**config.mk**
```make
export PLATFORM = ihp-sg13g2
export DESIGN_NAME = aes_out_serializer
export DESIGN_NICKNAME = d
export VERILOG_FILES = /design/src/rtl/aes_out_serializer.sv
export SDC_FILE = /design/constraint.sdc
export NUM_CORES = 1
export LEC_CHECK = 0
export BUFFER_PORTS_ARGS = -buffer_cell sg13g2_buf_2
export CAP_MARGIN = 20
export CORE_MARGIN = 20
export CORE_UTILIZATION = 60
export CTS_CLUSTER_SIZE = 6
export DETAILED_ROUTE_END_ITERATION = 8
export PLACE_DENSITY = 0.82
export SLEW_MARGIN = 20
export SYNTH_ARGS = -nofsm -noshare
export SYNTH_HDL_FRONTEND = slang
export SYNTH_SLANG_ARGS = --single-unit
```
**constraint.sdc**
```tcl
create_clock -name clk -period 1.55 [get_ports clk]
set_input_delay 0.3875 -clock clk [delete_from_list [all_inputs] [get_ports clk]]
set_output_delay 0.3875 -clock clk [all_outputs]
set_load 0.01 [all_outputs]
```
**src/rtl/aes_out_serializer.sv**
```systemverilog
// Cipher-block FIFO feeding an MSW-first word serializer with valid/ready output and a sticky overflow flag.
// Optional build macro AES_SER_BSWAP_EN byte-reverses every output word.
module aes_out_serializer #(
  parameter int DATA_W     = 128,
  parameter int WORD_W     = 32,
  parameter int FIFO_DEPTH = 4
) (
  input  logic                          clk,
  input  logic                          reset,
  input  logic                          valid_in,
  input  logic [DATA_W-1:0]             cipher_text,
  input  logic                          ovf_clr,
  output logic                          word_valid,
  input  logic                          word_ready,
  output logic [WORD_W-1:0]             word_data,
  output logic                          word_last,
  output logic [$clog2(FIFO_DEPTH):0]   fifo_level,
  output logic                          overflow
);

  localparam int NW = DATA_W / WORD_W;
  localparam int PW = $clog2(FIFO_DEPTH);
  localparam int IW = (NW > 1) ? $clog2(NW) : 1;

  typedef enum logic {IDLE, SEND} state_t;

  state_t              state, state_nxt;
  logic [PW:0]         wr_ptr, rd_ptr, level;
  logic                full, empty, push, pop, drop, xfer, is_last;
  logic [DATA_W-1:0]   mem [FIFO_DEPTH];
  logic [DATA_W-1:0]   shreg;
  logic [IW-1:0]       idx;
  logic [WORD_W-1:0]   word_raw;

  // The extra pointer bit makes the difference span 0..FIFO_DEPTH, so full and empty never alias.
  assign level   = wr_ptr - rd_ptr;
  assign full    = (level == (PW+1)'(FIFO_DEPTH));
  assign empty   = (level == '0);
  assign is_last = (idx == IW'(NW - 1));
  assign xfer    = word_valid && word_ready;
  assign push    = valid_in && (!full || pop);
  assign drop    = valid_in && full && !pop;

  always_comb begin
    // NOTE: every combinational output gets a default first, so no path through the case can infer a latch.
    state_nxt  = state;
    word_valid = 1'b0;
    pop        = 1'b0;
    case (state)
      IDLE: begin
        if (!empty) begin
          pop       = 1'b1;
          state_nxt = SEND;
        end
      end
      SEND: begin
        word_valid = 1'b1;
        if (word_ready && is_last) begin
          if (!empty) pop       = 1'b1;
          else        state_nxt = IDLE;
        end
      end
      default: state_nxt = IDLE;
    endcase
  end

  // NOTE: state registers use non-blocking assignments so every flop samples pre-edge values.
  always_ff @(posedge clk or negedge reset) begin
    if (!reset) begin
      state    <= IDLE;
      wr_ptr   <= '0;
      rd_ptr   <= '0;
      idx      <= '0;
      overflow <= 1'b0;
    end else begin
      state <= state_nxt;
      if (push) wr_ptr <= wr_ptr + (PW+1)'(1);
      if (pop)  rd_ptr <= rd_ptr + (PW+1)'(1);
      if (pop)                   idx <= '0;
      else if (xfer && !is_last) idx <= idx + IW'(1);
      // A drop in the same cycle as a clear must leave the flag set.
      if (drop)         overflow <= 1'b1;
      else if (ovf_clr) overflow <= 1'b0;
    end
  end

  // NOTE: block storage and the shift register carry no reset; output gating hides their power-up contents.
  always_ff @(posedge clk) begin
    if (push) mem[wr_ptr[PW-1:0]] <= cipher_text;
    if (pop)       shreg <= mem[rd_ptr[PW-1:0]];
    else if (xfer) shreg <= shreg << WORD_W;
  end

  assign word_raw = shreg[DATA_W-1 -: WORD_W];

`ifdef AES_SER_BSWAP_EN
  function automatic logic [WORD_W-1:0] bswap(input logic [WORD_W-1:0] w);
    logic [WORD_W-1:0] r;
    r = '0;
    for (int b = 0; b < WORD_W / 8; b++) r[WORD_W-1-8*b -: 8] = w[8*b +: 8];
    return r;
  endfunction
  assign word_data = (state == SEND) ? bswap(word_raw) : '0;
`else
  assign word_data = (state == SEND) ? word_raw : '0;
`endif

  assign word_last  = (state == SEND) && is_last;
  assign fifo_level = level;

endmodule
```
Word-level counts from Yosys, hierarchy flattened
Memory sizes are Yosys's and may differ from the RTL's.
Index checks and enable logic that the tools add are counted.
{"block": "totals", "ram_bits": 512, "reg_bits": 138, "memories": 1, "input_bits": 133, "latchBits": 0, "romBits": 0}
{"name": "mem", "words": 4, "width": 128, "read_ports": 1, "rd_ports_with_merged_regs": 0, "write_ports": 1, "line_no": "30", "source": "logic [DATA_W-1:0] mem [FIFO_DEPTH];"}
{"block": "op_classes", "eq_ne": 2, "n_shift": 0, "multipliers": 0, "n_addsub": 4, "bitwise_logic": 1, "magnitude_cmp": 0, "n_reduce_logical": 15, "n_div": 0, "muxes": 15}
{"op": "two-way mux 128 bit", "count": 2}
{"op": "two-way mux 32 bit", "count": 1}
{"op": "two-way mux 1 bit", "count": 8}
{"op": "logical AND 1 bit", "count": 7}
{"op": "adder 3 x 1 -> 3 bit (second input constant)", "count": 2}
{"op": "nonzero test 2 bit", "count": 3}
{"op": "two-way mux 2 bit", "count": 2}
{"op": "one-hot mux 1 bit (2 select lines)", "count": 2}
{"op": "equality test 3 bit (second input constant)", "count": 1}
{"op": "zero test 1 bit", "count": 3}
{"op": "zero test 3 bit", "count": 1}
{"op": "subtractor 3 bit", "count": 1}
{"op": "adder 2 x 1 -> 2 bit (second input constant)", "count": 1}
{"op": "equality test 2 bit (second input constant)", "count": 1}
{"op": "logical OR 1 bit", "count": 1}
{"op": "NOT 1 bit", "count": 1}

Depth between registers and ports, before layout
Gate-level depths: netlist of run 1.
{"block": "depth", "ltp_word": 9, "mapped_depth": 10}

Worst setup path before layout of run 1
OpenSTA, ideal clock, no wires.
{"block": "synth_path", "path_kind": "register -> output", "from": "reg rd_ptr[0]", "to": "out fifo_level[2]", "path_buffers": 4, "stages_incl_launch_ff": 8, "required_time_ns": 1.162, "slack_ns": 0.096, "t_arrival_ns": 1.066, "cell_sequence": "dfrbpq_1 > buf_8 > buf_4 > buf_2 > buf_2 > nor2b_1 > o21ai_1 > xnor2_1"}
{"block": "synth_between", "elab_chain_cells": 1}
{"element": "start: declaration", "line_no": "28", "source": "logic [PW:0] wr_ptr, rd_ptr, level;"}
{"element": "start signal: assignment", "line_no": "78", "source": "if (pop) rd_ptr <= rd_ptr + (PW+1)'(1);"}
{"element": "subtractor 3 bit", "line_no": "36", "source": "assign level = wr_ptr - rd_ptr;"}
{"element": "end: declaration", "line_no": "17", "source": "output logic [$clog2(FIFO_DEPTH):0] fifo_level,"}
Every way passes these cells.

Worst setup path after layout of run 1
{"block": "layout_path", "from": "reg wr_ptr[1]", "to": "out fifo_level[2]"}
{"block": "layout_between", "elab_chain_cells": 1}
{"element": "start: declaration", "line_no": "28"}
{"element": "start signal: assignment", "line_no": "77", "source": "if (push) wr_ptr <= wr_ptr + (PW+1)'(1);"}
{"element": "subtractor 3 bit", "line_no": "36"}
Every way passes these cells.

==> results by group, run 1 <==
Global route
  • Vias in the first global route: 23140
  • Initial antenna violation count: 0
  • Overflow after GRT: 0
  • First-pass GRT wire length: 178 mm
  • Total GRT Usage: 12.5%
  • Largest net degree at the start of global routing: 17

Placed design
  • Setup Slack @ Placement: -0.239 ns
  • Placed insts: 3261
  • Buffers on Ports: 170
  • Post-DP HPWL: 86.6 mm
  • GP Congestion: 0.517

Worst setup path
  • CP required: 1.16 ns
  • Worst reg2reg path endpoint: shreg[98]
  • Crit start category: flip-flop
  • FF-to-FF Start: rd_ptr[0]
  • Critical path arrival: 1.21 ns
  • Worst Setup End Kind: primary output
  • CP Class: flip-flop to primary output
  • Worst-path maximum fanout: 5
  • R2R depth: 10
  • Reg-to-reg slack, setup: -0.01 ns

Yosys
  • Post-synthesis sequential area ratio: 55.9%
  • Synthesized instance count: 2296
  • #FFs+latches synth: 650
  • Post-synth cell types: 32
  • Syn_area_per_cell: 24.8 um2
  • Main synth FF type: dfrbpq_1
  • Synth Warn #: 1
  • Synth Cell Area: 0.0569 mm2

Clock network
  • Clk root buf: buf_16
  • Worst-Skew Late Latency: 0.35 ns
  • Clk slew on worst S/H paths: 0.02 ns
  • Max Root-Sink Buffers: 3
  • TritonCTS Sinks: 650
  • CTS tree: built
  • H-tree depth: 4
  • Num CTS Buffers: 126

Status
  • Status: complete, but fails checks
  • Failing checks: max-fanout violations, negative setup slack

Timing
  • Tmin final: 1.60 ns
  • Fin Clk Skew: 0.0126 ns
  • Final Max Slew Viols: 0
  • Final setup vio count: 7
  • Worst slew margin: 88.3%
  • Worst Tran Pin Value: 0.294 ns
  • Setup WS post-layout: -0.0500 ns
  • Fin. Hold Viols: 0
  • Unrepaired setup endpoints after global routing: true
  • Final worst path period share: 103%
  • Fmax: 625 MHz
  • Max-fanout violation count: 1

Floorplanning
  • TAP cells: 0
  • Core ar.: 0.0930 mm2
  • Row count: 80
  • Die X: 348 um
  • Overall die height: 348 um
  • Initial core utilization: 61.2%
  • I/O pin total: 171
  • Die Area: 0.121 mm2

Layout
  • Layout cell share with drive strength beyond 1: 15.6%
  • Area grow syn2layout: 24.0%
  • FILL cells: 3253
  • Final std cells w/o fill: 3422
  • Final nets: 3553
  • Ant diodes: 0
  • Fin util: 75.9%

Power
  • Leak: 2.06 uW
  • Power per cell area: 1130 mW/mm2
  • VDD IR max: 20.1 mV

Detailed routing
  • DR WL Metal4: 5.71 mm
  • Routed length on Metal2: 63.8 mm
  • Via density: 6.52
  • WL/cell: 34.8 um
  • Drt drc: 0
  • Routed WL: 119 mm
  • Metal3 WL post-DR: 49.4 mm
  • Routed vias: 22313
  • DR iter-0 viols: 1511
  • Post-route ant nets: 0
  • Pre-antenna DRT Iters: 5

Min path
  • Hold Startpoint: ovf_clr
  • Worst min path class: input pin to flip-flop
  • Hold Crit Depth: 2
  • Hold Crit Endpoint: overflow

Flow run
  • Max cap viols: 0
## Yosys cell counts (2+ instances only)
master / instances / area (um2)
o21ai_1: 40 / 363
a21oi_1: 193 / 1750
and4_1: 64 / 929
nor2_1: 5 / 36.3
buf_16: 24 / 1090
nor3_1: 33 / 299
inv_1: 35 / 191
and2_1: 32 / 290
nand4_1: 67 / 729
nand2_1: 9 / 65.3
xnor2_1: 10 / 145
mux2_1: 512 / 9290
buf_4: 31 / 450
nor4_1: 65 / 708
buf_2: 52 / 472
nor2b_1: 2 / 18.1
nand2b_1: 5 / 45.4
dfrbpq_1: 650 / 31800
buf_8: 28 / 660
mux4_1: 128 / 4880
xor2_1: 3 / 43.5
buf_1: 102 / 740
nand3_1: 197 / 1790
## area by class of cell
cell class | instances | area (um2) | share of cell area (%)
sequential | 650 | 31900 | 45.1
multi-input combinational | 1371 | 21500 | 30.5
timing repair buffer | 594 | 6510 | 9.22
clock buffer | 129 | 5850 | 8.29
tie | 640 | 4640 | 6.58
inverter | 37 | 216 | 0.306
clock inverter | 1 | 10.9 | 0.0154
## cells by family (layout without fill, tap and decap cells)
group                  after synthesis  after routing  synth area share, %
flip-flops                         650            650                 55.9
multiplexers                       640            640                 24.9
AND/OR/NAND/NOR                    483            483                 8.72
buffers and inverters              274            761                 6.37
AO/OA/AOI/OAI                      235            235                 3.76
XOR/XNOR                            13             13                0.331
other                                1            640               0.0127
## sequential cells by signal, summed over array words and instances, names as in the netlist
signal / count
rd_ptr: 3
mem: 512
wr_ptr: 3
overflow: 1
shreg: 128
state: 1
idx: 2
## timing repair
item	in CTS	in global routing
pin swaps	5	14
setup buffers	11	22
gates cloned	0	0
hold buffers	0	0
endpoints found under the setup margin	78	296
resized for setup	38	56
## metrics by stage
| step | cell area, um2 | hold WS, ns | power, uW | setup TNS, ns |
|---|---|---|---|---|
| global placement | 64000 | 0.269 | 59300 | -1.56 |
| finish | 70600 | 0.211 | 79700 | -0.0877 |
| floorplan | 61600 | 0.260 | 53600 | 0 |
| CTS | 70200 | 0.139 | 78800 | -0.193 |
| detailed placement | 64100 | 0.273 | 60400 | -6.17 |
| global route | 70600 | 0.156 | 82300 | -3.05 |
## power by group
part           switching (uW)  internal, uW  total (uW)
combinational           11000         13500       24500
sequential               3430         34200       37700
clock                    5480         12000       17500
## worst max-delay path by stage
| stage | startpoint | slack, ns | to |
|---|---|---|---|
| floorplan | rd_ptr[0] | 0.1 | fifo_level[2] |
| finish | wr_ptr[1] | -0.05 | fifo_level[2] |
| detailed placement | word_ready | -0.24 | mem[0][107] |
| global placement | word_ready | -0.04 | mem[0][117] |
| global route | wr_ptr[1] | -0.19 | fifo_level[2] |
| CTS | rd_ptr[0] | -0.12 | fifo_level[2] |
## per-layer routing
metal	vias to the layer above	share of wire, %	track usage, %
Metal5	-	0.025	0
Metal4	8	4.8	0.560
Metal3	872	42	18.8
Metal2	10542	54	32.0
Metal1	10891	-	-
## cells in the final DEF (no fill, tap or decap), drive strengths merged
cell | Yosys | final
xor2 | 3 | 3
and2 | 32 | 32
nor4 | 66 | 66
nor2b | 2 | 2
mux2 | 512 | 512
inv | 37 | 38
nor3 | 33 | 33
nand2b | 5 | 5
a21oi | 194 | 194
nor2 | 5 | 5
nand4 | 67 | 67
and3 | 2 | 2
o21ai | 40 | 40
mux4 | 128 | 128
dfrbpq | 650 | 650
tiehi | 1 | 640
buf | 237 | 723
a21o | 1 | 1
nand2 | 9 | 9
nand3 | 197 | 197
and4 | 64 | 64
nand3b | 1 | 1
xnor2 | 10 | 10
## critical path, cell delays in order, from the launching register on
cell and delay, ns:
dfrbpq_2 0.22, buf_2 0.11, nor2b_1 0.04, o21ai_1 0.14, xnor2_1 0.21, buf_2 0.15
(Power assumes the default switching activity.)
==> run 2, diff against run 1 <==
- CORE_UTILIZATION: 60 -> 40
- CTS_BUF_LIST: default -> sg13g2_buf_16
- PLACE_DENSITY: 0.82 -> default
==> run 2 against run 1 <==
  * The run still ends with max-fanout violations, negative setup slack unresolved
  * Critical path depth rose by 5
  * Via count fell by 6.6%
  * Setup slack improved by 0.047 ns
  * Non-clock buffer count rose by 23
  * Clock skew rose by 0.0089 ns
  * Design area rose by 1.2%
  * Critical endpoint is now mem[0][90]
  * Clock power barely moved
  * Global-route usage fell by 4.2 points
  * First-iteration DRC count fell by 40%
  * Flip-flop and latch count did not move
  * Register-to-register slack barely moved
  * Core utilization fell by 25 points
==> results by group, run 2 (same netlist as run 1, synthesis figures left out) <==
Floorplanning
  • Die X: 417 um
  • TAP cells: 0
  • I/O pin total: 171
  • Core ar.: 0.141 mm2
  • Row count: 99
  • Overall die height: 417 um
  • Initial core utilization: 40.4%
  • Die Area: 0.174 mm2

Timing
  • Fin. Hold Viols: 0
  • Worst Tran Pin Value: 0.314 ns
  • Fmax: 644 MHz
  • Final setup vio count: 1
  • Final worst path period share: 100%
  • Worst slew margin: 87.5%
  • Setup WS post-layout: -0.00289 ns
  • Final Max Slew Viols: 0
  • WHS: 0.182 ns
  • Max-fanout violation count: 1
  • Tmin final: 1.55 ns
  • Fin Clk Skew: 0.0215 ns
  • Unrepaired setup endpoints after global routing: true

Placed design
  • Post-DP HPWL: 86.3 mm
  • Area post-placement: 0.0644 mm2
  • Buffers on Ports: 170
  • Placed insts: 3277
  • GP Congestion: 0.483

Detailed routing
  • Pre-antenna DRT Iters: 4
  • Routed WL: 112 mm
  • Routed vias: 20840
  • Drt drc: 0
  • Post-route ant nets: 0
  • Via density: 6.05
  • DR iter-0 viols: 912
  • WL/cell: 32.6 um

Worst setup path
  • CP required: 1.78 ns
  • Crit start category: flip-flop
  • WP buf/inv: 6
  • CP Class: flip-flop to flip-flop
  • Worst path max stage delay: 0.19 ns
  • Worst Setup End Kind: flip-flop
  • Slowest-stage cell, CP: dfrbpq_2
  • Cell family with most CP delay: buffers and inverters
  • Worst path cell trace: xor2_1 > buf_1 > buf_2 > nand4_1 > o21ai_1 > buf_8 > buf_2 > buf_16 > buf_1 > mux2_1
  • Critical path arrival: 1.78 ns
  • Worst-path maximum fanout: 7

Clock network
  • Max Root-Sink Buffers: 3
  • Clk slew on worst S/H paths: 0.02 ns
  • Num CTS Buffers: 126
  • CTS Hold Bufs: 0
  • CTS tree: built
  • Clk root buf: buf_16
  • H-tree depth: 4
  • TritonCTS Sinks: 650
  • Worst-Skew Late Latency: 0.37 ns

Status
  • Failing checks: max-fanout violations, negative setup slack
  • Status: complete, but fails checks

Layout
  • Fin area: 0.0714 mm2
  • Area grow syn2layout: 25.5%
  • Most frequent cells in the layout: dfrbpq_1, tiehi, mux2_1, buf_2, buf_1
  • Final std cells w/o fill: 3445
  • Final nets: 3576
  • Ant diodes: 0
  • Layout cell share with drive strength beyond 1: 16.1%
  • FILL cells: 7502
  • Most common cell after layout, fill and taps aside: dfrbpq_1
  • Max FFs per register: 512
  • Fin util: 50.7%

Global route
  • Initial antenna violation count: 0
  • Total GRT Usage: 8.25%
  • Vias in the first global route: 22155
  • First-pass GRT wire length: 166 mm
  • Largest net degree at the start of global routing: 17
  • Overflow after GRT: 0

Power
  • Clock network power share: 22.2%
  • Int Pwr: 60200 uW
  • Switching part of the total: 24.2%
  • VDD IR max: 18.9 mV
  • Combinational cell fraction of total power: 30.8%
  • Leak: 4.91 uW
  • Power per cell area: 1110 mW/mm2
  • Sequential share of power: 47.0%
  • Net Switching: 19200 uW

Min path
  • Worst min path class: input pin to flip-flop

Flow run
  • Max cap viols: 0
[run 2: path summary, 6_finish.rpt]
kind / start / to / cells past startpoint / slack [ns]
worst min register to register: shreg[117] / shreg[117] / 2 / 0.28
max in group asynchronous: reset / rd_ptr[1] / 2 / 1.00
worst min-delay path: ovf_clr / overflow / 2 / 0.18
worst max register to register: wr_ptr[2] / mem[0][90] / 10 / -0.003
worst max-delay path: wr_ptr[2] / mem[0][90] / 10 / -0.003
min in group asynchronous: reset / overflow / 1 / 0.26
[run 2: per-stage QoR]
step                TNS [ns]  setup WS [ns]  total power, uW
global placement       -3.45        -0.0952            60500
finish              -0.00289       -0.00289            79300
floorplan                  0         0.0961            53600
global route           -2.17         -0.115            82700
CTS                   -0.138        -0.0702            78900
detailed placement     -3.86        -0.0886            60800
[run 2: layout make-up]
type | instances | area (um2) | share of cell area, %
Clock inverter | 1 | 10.9 | 0.0152
Multi-Input combinational cell | 1371 | 21600 | 30.3
Tie cell | 640 | 4640 | 6.50
Clock buffer | 129 | 5850 | 8.19
Inverter | 37 | 216 | 0.302
Timing Repair Buffer | 617 | 7230 | 10.1
Sequential cell | 650 | 31900 | 44.6
[run 2: power groups by stage]
stage / registers, uW / clock network, uW / logic (uW)
after detailed placement: 37600 / 0 / 23300
after global placement: 37500 / 0 / 23000
after CTS: 37400 / 17700 / 23800
after floorplan: 36100 / 0 / 17500
after global routing: 38000 / 18400 / 26300
final: 37300 / 17600 / 24400
[run 2: worst register-to-register path, stage by stage (launching register included)]
cell      delay (ns)
dfrbpq_2        0.19
xor2_1          0.15
buf_1           0.10
buf_2           0.08
nand4_1         0.15
o21ai_1         0.18
buf_8           0.14
buf_2           0.10
buf_16          0.08
buf_1           0.09
mux2_1          0.17
[run 2: what timing repair did]
item	4_1_cts	5_1_grt
setup buffers	13	28
pin swaps	7	7
endpoints found under the setup margin	41	178
gates resized for setup	41	72
[run 2: layer usage]
layer / GRT usage (%) / wire (um)
Metal3: 13.4 / 49700
Metal5: 0 / 0
Metal4: 0.0553 / 1990
Metal2: 20.2 / 60700
